File: src/rtl/beep_sequencer.sv
// Beep pattern generator: a START pulse plays BEEP_COUNT tone bursts of ON_TICKS
// CE ticks, separated by OFF_TICKS-tick silent gaps; the tone is divided from CLK.
module beep_sequencer #(
  parameter int CNT_BITS   = 8,
  parameter int BEEP_COUNT = 3,
  parameter int ON_TICKS   = 50,
  parameter int OFF_TICKS  = 50,
  parameter int TONE_DIV   = 4
) (
  input  logic       CLK,
  input  logic       CLR,
  input  logic       CE,
  input  logic       START,
  input  logic       STOP,
  output logic       BUZ,
  output logic       LED,
  output logic       BUSY,
  output logic       DONE,
  output logic [1:0] DBG_STATE
);

  typedef enum logic [1:0] {
    S_IDLE = 2'd0,
    S_ON   = 2'd1,
    S_OFF  = 2'd2
  } state_t;

  localparam logic [CNT_BITS-1:0] BEEP_LOAD = CNT_BITS'(BEEP_COUNT - 1);
  localparam logic [CNT_BITS-1:0] ON_LOAD   = CNT_BITS'(ON_TICKS - 1);
  localparam logic [CNT_BITS-1:0] OFF_LOAD  = CNT_BITS'(OFF_TICKS - 1);
  localparam logic [CNT_BITS-1:0] TONE_LOAD = CNT_BITS'(TONE_DIV - 1);

  state_t              state_q, state_d;
  logic [CNT_BITS-1:0] beep_q, beep_d;
  logic [CNT_BITS-1:0] tick_q, tick_d;
  logic [CNT_BITS-1:0] tone_q, tone_d;
  logic                buz_q, buz_d;
  logic                led_q, led_d;
  logic                busy_q, busy_d;
  logic                done_q, done_d;

  // START and STOP are single-cycle pulses sampled on every CLK edge; no
  // acknowledge exists. STOP outranks START, and START outranks the timed flow.
  always_comb begin
    state_d = state_q;
    beep_d  = beep_q;
    tick_d  = tick_q;
    tone_d  = tone_q;
    buz_d   = 1'b0;
    done_d  = 1'b0;
    if (STOP) begin
      state_d = S_IDLE;
    end else if (START) begin
      state_d = S_ON;
      beep_d  = BEEP_LOAD;
      tick_d  = ON_LOAD;
      tone_d  = TONE_LOAD;
    end else begin
      case (state_q)
        S_ON: begin
          if (tone_q == '0) begin
            buz_d  = ~buz_q;
            tone_d = TONE_LOAD;
          end else begin
            buz_d  = buz_q;
            tone_d = tone_q - 1'b1;
          end
          if (CE) begin
            if (tick_q != '0) begin
              tick_d = tick_q - 1'b1;
            end else if (beep_q != '0) begin
              state_d = S_OFF;
              tick_d  = OFF_LOAD;
            end else begin
              state_d = S_IDLE;
              done_d  = 1'b1;
            end
          end
        end
        S_OFF: begin
          if (CE) begin
            if (tick_q != '0) begin
              tick_d = tick_q - 1'b1;
            end else begin
              state_d = S_ON;
              beep_d  = beep_q - 1'b1;
              tick_d  = ON_LOAD;
              tone_d  = TONE_LOAD;
            end
          end
        end
        default: ;
      endcase
    end
    // The tone only sounds while the next state is ON, so every exit or
    // (re)entry into ON starts the square wave from 0.
    if (state_d != S_ON) buz_d = 1'b0;
    led_d  = (state_d == S_ON);
    busy_d = (state_d != S_IDLE);
  end

  always_ff @(posedge CLK or negedge CLR) begin
    if (!CLR) begin
      state_q <= S_IDLE;
      beep_q  <= '0;
      tick_q  <= '0;
      tone_q  <= '0;
      buz_q   <= 1'b0;
      led_q   <= 1'b0;
      busy_q  <= 1'b0;
      done_q  <= 1'b0;
    end else begin
      state_q <= state_d;
      beep_q  <= beep_d;
      tick_q  <= tick_d;
      tone_q  <= tone_d;
      buz_q   <= buz_d;
      led_q   <= led_d;
      busy_q  <= busy_d;
      done_q  <= done_d;
    end
  end

  assign BUZ       = buz_q;
  assign LED       = led_q;
  assign BUSY      = busy_q;
  assign DONE      = done_q;
  assign DBG_STATE = state_q;

endmodule

File: config.mk
export PLATFORM = ihp-sg13g2
export DESIGN_NAME = beep_sequencer
export DESIGN_NICKNAME = d
export VERILOG_FILES = /design/src/rtl/beep_sequencer.sv
export SDC_FILE = /design/constraint.sdc
export NUM_CORES = 1
export LEC_CHECK = 0
export BUFFER_PORTS_ARGS = -buffer_cell sg13g2_buf_2
export CAP_MARGIN = 5
export CELL_PAD_IN_SITES_DETAIL_PLACEMENT = 0
export CELL_PAD_IN_SITES_GLOBAL_PLACEMENT = 2
export CORE_UTILIZATION = 40
export CTS_BUF_LIST = sg13g2_buf_16
export CTS_CLUSTER_SIZE = 8
export DETAILED_ROUTE_END_ITERATION = 8
export PLACE_DENSITY_LB_ADDON = 0.1
export SYNTH_ARGS = -nofsm -noshare
export SYNTH_HDL_FRONTEND = slang
export SYNTH_SLANG_ARGS = --single-unit
File: constraint.sdc
create_clock -name CLK -period 1.79 [get_ports CLK]
set_clock_uncertainty 0.15 [all_clocks]
set_input_delay 0.179 -clock CLK [delete_from_list [all_inputs] [get_ports CLK]]
set_output_delay 0.179 -clock CLK [all_outputs]
set_load 0.02 [all_outputs]
### After elaboration in Yosys (flattened, before gate mapping)

Index checks and enable logic that the tools add are counted.

* bits in registers: 30
* latch bits: 0
* bits in writable memories: 0
* memory bits (read-only): 0
* input bits: 5
* output and inout bits: 6
* logic and storage cells: 68
* memories: 0

* add/subtract/negate cells: 3
* multiply operators: 0
* divide/modulo/power cells: 0
* $lt $le $gt $ge: 0
* equal/unequal tests: 10
* shifts and indexed selects: 0
* muxes and demuxes: 35
* bitwise operators: 2
* reduce and logical (&&, ||, !) cells: 10

Operators by type and width (number)
* 8-bit 2-to-1 mux: 14
* 8-bit case mux with 2 select lines: 2
* 8-bit by 1-bit subtractor with 8-bit output, second input constant: 3
* 8-bit nonzero test: 2
* 2-bit 2-to-1 mux: 7
* 1-bit 2-to-1 mux: 11
* 3-bit inequality test, second input constant: 3
* 8-bit zero test: 1
* 4-bit AND reduction: 2
* 2-bit nonzero test: 3
* 5-bit inequality test, second input constant: 1
* 5-bit AND reduction: 1
* 2-bit by 1-bit equality test with 1-bit output, second input constant: 2
* 4-bit inequality test, second input constant: 1
* 2-bit case mux with 2 select lines: 1
* 3-bit nonzero test: 1
* 2-bit equality test, second input constant: 1
* 2-bit by 1-bit inequality test with 1-bit output, second input constant: 1
* 2-bit inequality test, second input constant: 1
* 1-bit NOT: 2

### Logic depth before layout (Yosys ltp)

Gate-level depths: netlist (run 1).

* depth in word-level cells: 9
* mapped depth: 7
* mapped depth without buffers: 5

### Worst setup path before layout (run 1)

Ideal clock, no wire load.

* path type: flip-flop to flip-flop
* start: reg state_q[1], in the netlist DBG_STATE[1]
* end: reg tone_q[5]
* setup time: 0.119 ns
* arrival: 1.105 ns
* data required time: 1.521 ns
* setup slack: 0.416 ns
* cell stages (with the launch flop): 8
* buffers on the path: 2
* period minus slack after synthesis: 1.374 ns
* cells stage by stage: dfrbpq_1 -> nor2b_2 -> nand4_1 -> buf_4 -> a21o_1 -> buf_4 -> nor4_2 -> mux2_1

* cells in the longest elaborated chain, start to end: 3
* elaborated cells between the ends (all ways): 8
* classes of those cells: eq/ne (4); mux (2); reduce/logical (2)

Ends and longest elaborated chain
* start: declaration: RTL line 33 `state_t state_q, state_d;`
* start signal: assignment: RTL line 113 `state_q <= state_d;`
* 2-bit equality test / 2-bit by 1-bit equality test with 1-bit output (equally long branches): RTL line 59 `case (state_q)`
* 3-bit inequality test (no line), or another cell as far along
* 4-bit AND reduction (no line) / 8-bit 2-to-1 mux (equally long branches)
* end signal: assignment: RTL line 116 `tone_q <= tone_d;`
* end: declaration: RTL line 36 `logic [CNT_BITS-1:0] tone_q, tone_d;`

Parallel ways exist; a longest one is shown, timed or not.
A chain may end at the register's enable or synchronous reset.

### Final worst setup path (run 1)

* start: reg tick_q[0]
* end: reg beep_q[2]

* cells in the longest elaborated chain, start to end: 3

Ends and longest elaborated chain
* start: declaration: RTL line 35 `logic [CNT_BITS-1:0] tick_q, tick_d;`
* start signal: assignment: RTL line 115 `tick_q <= tick_d;`
* 8-bit nonzero test: RTL line 82 `if (tick_q != '0) begin`
* 2-bit inequality test (no line)
* 4-bit AND reduction (no line)
* end signal: assignment: RTL line 114 `beep_q <= beep_d;`
* end: declaration: RTL line 34 `logic [CNT_BITS-1:0] beep_q, beep_d;`

Every way passes these cells.

==> impl_metrics.csv, run 1 <==
group,metric,value,unit
final_layout,drive_above_1_share,0.1161,
grt,grt_usage,0.05299,
final_layout,layout_common_cells,"dfrbpq_1, o21ai_1, nor2_1",
die,n_tap_cell,0,
critical_path,path_max_fanout,8,
synth,synth.area.top_cells,"dfrbpq_1, o21ai_1, nor2_1",
sta,fin_hold_ws,0.09670,ns
detailed_routing,wl_metal2,2945,um
detailed_routing,routed_wl,5453,um
synth,synth.avg_cell_area,15.70,um2
min_path,holdCritPathClass,"in2async",
power_and_ir_drop,powerDensity,657.4,nW/um2
detailed_routing,ant_nets,0,
grt,antenna_found_initial,0,
sta,maxSlewHeadroom,0.8838,
detailed_routing,drc,0,
clocking,cts_made_buffers,9,
outcome,status,"finished clean",
grt,grt_pass1_vias,1510,
critical_path,crit_path_cell_trace,"nor4_2 > nand4_1 > buf_1 > buf_1 > nor3_1 > mux2_1 > a21o_1",
synth,syn_nets,202,
critical_path,critPathBufInv,2,
die,die_w,122.9,um
critical_path,cp.arrival,1.40,ns
clocking,clk_latency,0.16,ns
flow_run,maxCapViolCount,0,
synth,ys.flop_type,"dfrbpq_1",
die,die_h,122.9,um
power_and_ir_drop,leakage,250.7,nW
synth,syn-cell-area,3094,um2
critical_path,worst-setup-path-type,"reg2reg",
clocking,cts_max_level,3,
sta,tightest_slew,0.2913,ns
synth,synth_top_area_share,0.4751,
sta,drv_fanout,0,
critical_path,cpPeakStageDelay,0.23,ns
grt,grt_max_degree,9,
grt,grt.overflow.total,0,
die,coreArea,7265,um2
grt,grt_pass1_wl,9151,um
clocking,postCtsSetupBuffers,0,
sta,finalCriticalPeriod,1.508,ns
synth,yosys_warnings,1,
grt,use_metal2,0.1391,
clocking,clock-sinks,30,
sta,finalCritPeriodShare,0.8427,
clocking,clockRootBuffer,"buf_16",
sta,setup_violations,0,
final_layout,syn_to_final_growth,17.07,%
die,start_util,0.4258,
final_layout,layout_commonest_cell,"dfrbpq_1",
die,dieArea,15110,um2
detailed_routing,first_pass_iters,4,
grt,grt_use_metal4,0,
synth,yosysSeqAreaShare,0.4751,
final_layout,diodes,0,
grt,grt_use_metal3,0.08038,
sta,slew_violations,0,
detailed_routing,metal4_length,58,um
critical_path,cp_top_family,"simple AND/OR/NAND/NOR gates",
synth,yosysTopAreaCell,"dfrbpq_1",
clocking,path_clk_slew,0.02,ns
critical_path,endpoint_kind,"flip-flop",
clocking,cts_buffer_depth,2,
sta,tns,0,ns
detailed_routing,wl_per_cell,24.34,um
power_and_ir_drop,vdd_drop_max,9.418,mV
clocking,ctsHoldBuffers,0,
clocking,cts-resized-gates,0,
grt,busiest_layer,"Metal2",
sta,max_freq,662.9,MHz
synth,synth_cell_types,31,
die,top_level_ports,11,
final_layout,nets,229,
detailed_routing,vias,1474,
detailed_routing,dr_wl_metal3,2449,um
place,place.gp.congestion,0.4397,
place,portBuffers,10,
critical_path,crit_required,1.68,ns
synth,netlist_instances,197,
detailed_routing,viasPerCell,6.580,
die,rows,22,
critical_path,slowest_stage,"dfrbpq_1",
critical_path,crit_path_frequent_cell,"buf_1",
place,hpwl,4092,um
detailed_routing,dr.first_iter.drc_count,109,
sta,rsz0062_at_grt,"false",
final_layout,nFillCells,418,
power_and_ir_drop,power.total,2.381,mW
critical_path,cp-start-kind,"flip-flop",
synth,ys_ff_latch,30,
sta,hold_violations,0,
clocking,cts_tree,"done",
layer usage:
| metal | vias up | share of wire |
|---|---|---|
| Metal2 | 683 | 0.54 |
| Metal3 | 14 | 0.45 |
| Metal5 | - | 0 |
| Metal1 | 777 | - |
| Metal4 | 0 | 0.011 |
registers in the layout, summed over array words and instances, names as in the netlist:
| name | cells |
|---|---|
| tick_q | 8 |
| BUZ | 1 |
| DBG_STATE | 2 |
| LED | 1 |
| tone_q | 8 |
| DONE | 1 |
| beep_q | 8 |
| BUSY | 1 |
kinds of logic after synthesis:
logic type,count (synthesis),share of synthesized area
simple gates,91,0.2833
xor+xnor,2,0.009384
compound gates,52,0.1660
flops,30,0.4751
mux,3,0.01760
buf+inv,19,0.04868
synthesized netlist by cell type (2+ instances only):
cell type  instances
a21o_1             9
a21oi_1           13
a22oi_1            2
and2_1             5
buf_1              5
buf_2              3
buf_4              3
dfrbpq_1          30
inv_1              8
mux2_1             3
nand2_1           13
nand2b_1           4
nand3_1           10
nor2_1            21
nor2b_1            4
nor3_1            12
nor4_1             4
nor4_2             4
o21ai_1           27
or2_1              2
or4_1              5
metrics by stage:
step / cell area (um2) / std cells / setup WS (ns) / util
after detailed placement: 3202 / 213 / 0.3160 / 0.4408
after global routing: 3622 / 224 / 0.1864 / 0.4985
after floorplan: 3094 / 197 / 0.4159 / -
after CTS: 3622 / 224 / 0.3035 / 0.4985
final: 3622 / 224 / 0.2816 / 0.4985
after global placement: 3202 / 213 / 0.3351 / 0.4408
power by group:
part | internal, mW | switching [mW]
Combinational | 0.107 | 0.137
Clock | 0.731 | 0.247
Sequential | 1.06 | 0.0996
worst paths after layout:
kind | slack [ns] | start | depth (start not counted) | to
min in group CLK | 0.15 | tone_q[7] | 1 | tone_q[7]
setup reg to reg | 0.28 | tick_q[0] | 7 | beep_q[2]
max in group asynchronous | 0.94 | CLR | 3 | tone_q[6]
hold / removal | 0.1 | CLR | 1 | beep_q[7]
setup / recovery | 0.28 | tick_q[0] | 7 | beep_q[2]
hold reg to reg | 0.15 | tone_q[7] | 1 | tone_q[7]
final cells by class:
cell class              count  area (um2)  area share
clock buffers               9       408.2      0.1127
repair buffers             27       215.9     0.05962
multi-input cells         148        1473      0.4068
clock inverters             2       10.89    0.003006
inverters                   8       43.55     0.01202
flip-flops and latches     30        1470      0.4058
worst reg2reg max path, stage by stage (launching register included):
cell and delay (ns):
dfrbpq_1 0.23, nor4_2 0.19, nand4_1 0.12, buf_1 0.15, buf_1 0.13, nor3_1 0.12
mux2_1 0.19, a21o_1 0.12
Note: power is estimated with default switching activity, not from simulation.
==> inputs of run 2 (changes only) <==
clock period = 1.6 ns   (was 1.79 ns; I/O delays follow)
==> run 2 against run 1 <==
  * Maximum frequency grew 3.0%
  * Flip-flop and latch count unchanged
  * Via count increased by 2.7%
  * Die area unchanged
  * Hold slack worse by 0.023 ns
  * Final cell count increased by 0.45%
  * Total power up 13%
  * Non-clock buffer count grew 1
  * Critical path depth is 1 lower
  * Sequential share of layout area is 0.20 points lower
  * Sequential power up 11%
  * Global-route usage grew 0.28 points
==> impl_metrics.csv, run 2 (same netlist as run 1, synthesis figures left out) <==
group,metric,value,unit
critical_path,endpoint_kind,"flip-flop",
power_and_ir_drop,power_frac_clock,0.413,
clocking,clock-sinks,30,
power_and_ir_drop,internal-power,2.124,mW
detailed_routing,vias,1514,
die,coreArea,7265,um2
detailed_routing,ant_nets,0,
min_path,holdCritPathClass,"in2async",
clocking,cts_buffer_depth,2,
clocking,cts_max_level,3,
final_layout,nets,230,
sta,drv_fanout,0,
power_and_ir_drop,powerDensity,737.1,nW/um2
final_layout,syn_to_final_growth,17.65,%
place,portBuffers,10,
sta,finalWorstSetupSlack,0.1361,ns
place,place.gp.congestion,0.4355,
final_layout,layout_commonest_cell,"dfrbpq_1",
sta,setup_violations,0,
die,top_level_ports,11,
detailed_routing,drc,0,
final_layout,diodes,0,
sta,maxSlewHeadroom,0.8865,
critical_path,crit_required,1.49,ns
grt,grt_usage,0.05576,
place,place_ws,0.04983,ns
die,die_w,122.9,um
power_and_ir_drop,p_seq_frac,0.481,
die,n_tap_cell,0,
final_layout,layout_common_cells,"dfrbpq_1, o21ai_1, nor2_1",
grt,grt.overflow.total,0,
critical_path,path_max_fanout,8,
power_and_ir_drop,leakage,245.8,nW
grt,grt_max_degree,9,
die,rows,22,
detailed_routing,viasPerCell,6.729,
critical_path,cp-start-kind,"flip-flop",
detailed_routing,dr_wl_metal3,2405,um
clocking,cts_tree,"done",
detailed_routing,dr.first_iter.drc_count,89,
clocking,clk_latency,0.16,ns
place,placedCellCount,213,
detailed_routing,first_pass_iters,4,
sta,tns,0,ns
clocking,path_clk_slew,0.02,ns
detailed_routing,routed_wl,5746,um
detailed_routing,topRoutingLayerUsed,"Metal4",
die,dieArea,15110,um2
grt,grt_pass1_wl,9259,um
clocking,cts_made_buffers,9,
power_and_ir_drop,vdd_drop_max,8.042,mV
detailed_routing,wl_metal2,3246,um
clocking,clockRootBuffer,"buf_16",
sta,slew_violations,0,
sta,finalCritPeriodShare,0.9149,
flow_run,maxCapViolCount,0,
sta,max_freq,683.1,MHz
clocking,ctsHoldBuffers,0,
detailed_routing,metal4_length,94,um
place,hpwl,4160,um
sta,finalCriticalPeriod,1.464,ns
sta,rsz0062_at_grt,"false",
power_and_ir_drop,p_switching,0.5589,mW
detailed_routing,wl_per_cell,25.54,um
final_layout,reg.largest.list,"beep_q x8, tick_q x8, tone_q x8",
sta,hold_violations,0,
power_and_ir_drop,p_sw_frac,0.2083,
grt,grt_pass1_vias,1517,
final_layout,final_cell_count_no_fill,225,
power_and_ir_drop,power.total,2.683,mW
die,start_util,0.4258,
outcome,status,"finished clean",
power_and_ir_drop,combPwrFrac,0.106,
grt,antenna_found_initial,0,
critical_path,cp.arrival,1.36,ns
sta,tightest_slew,0.2846,ns
die,die_h,122.9,um
final_layout,drive_above_1_share,0.1200,
critical_path,worst-setup-path-type,"reg2reg",
run 2: cell types whose count changed in the layout (fill, tap and decap cells not counted), sizes merged:
cell,delta
buf,+1
run 2: cell type report:
cell class | count | area (um2)
multi-input combinational | 148 | 1486
sequential | 30 | 1470
clock inverter | 2 | 10.89
inverter | 8 | 43.55
timing repair buffer | 28 | 221.4
clock buffer | 9 | 408.2
fill | 434 | 3625
run 2: metrics by stage:
| step | hold WS (ns) | cell area (um2) | util |
|---|---|---|---|
| floorplan | 0.1070 | 3094 | - |
| global placement | 0.1400 | 3201 | 0.4406 |
| detailed placement | 0.1444 | 3201 | 0.4406 |
| CTS | 0.06998 | 3620 | 0.4983 |
| global route | 0.06950 | 3640 | 0.5010 |
| finish | 0.07327 | 3640 | 0.5010 |
run 2: worst max-delay path, cell delays in order, from the launching register on:
cell	delay, ns
dfrbpq_1	0.23
nor4_2	0.19
nand4_1	0.17
buf_1	0.18
nor4_2	0.13
mux2_1	0.19
a21o_1	0.11
run 2: metal layers:
layer   vias to the layer above  track usage
Metal1                      780            -
Metal2                      707       0.1493
Metal3                       27      0.08245
Metal4                        0            0
Metal5                        -            0
run 2: power by group through the flow:
| stage | registers, mW | logic [mW] | clock network, mW |
|---|---|---|---|
| global placement | 1.29 | 0.270 | 0 |
| floorplan | 1.28 | 0.208 | 0 |
| detailed placement | 1.30 | 0.279 | 0 |
| finish | 1.29 | 0.285 | 1.11 |
| CTS | 1.29 | 0.282 | 1.12 |
| global route | 1.31 | 0.319 | 1.15 |
run 2: final timing paths:
check                           from        end  slack, ns  cells past startpoint
max                        tick_q[1]  beep_q[6]       0.14                      6
min                              CLR  beep_q[5]       0.07                      1
max reg2reg                tick_q[1]  beep_q[6]       0.14                      6
min reg2reg                tone_q[7]  tone_q[7]       0.15                      1
max in group asynchronous        CLR  tick_q[0]       0.89                      2
min in group CLK           tone_q[7]  tone_q[7]       0.15                      1
run 2: timing repair:
item | CTS | global route
gates resized for setup | 0 | 2
setup buffers | 0 | 1
setup endpoints to repair | 0 | 3
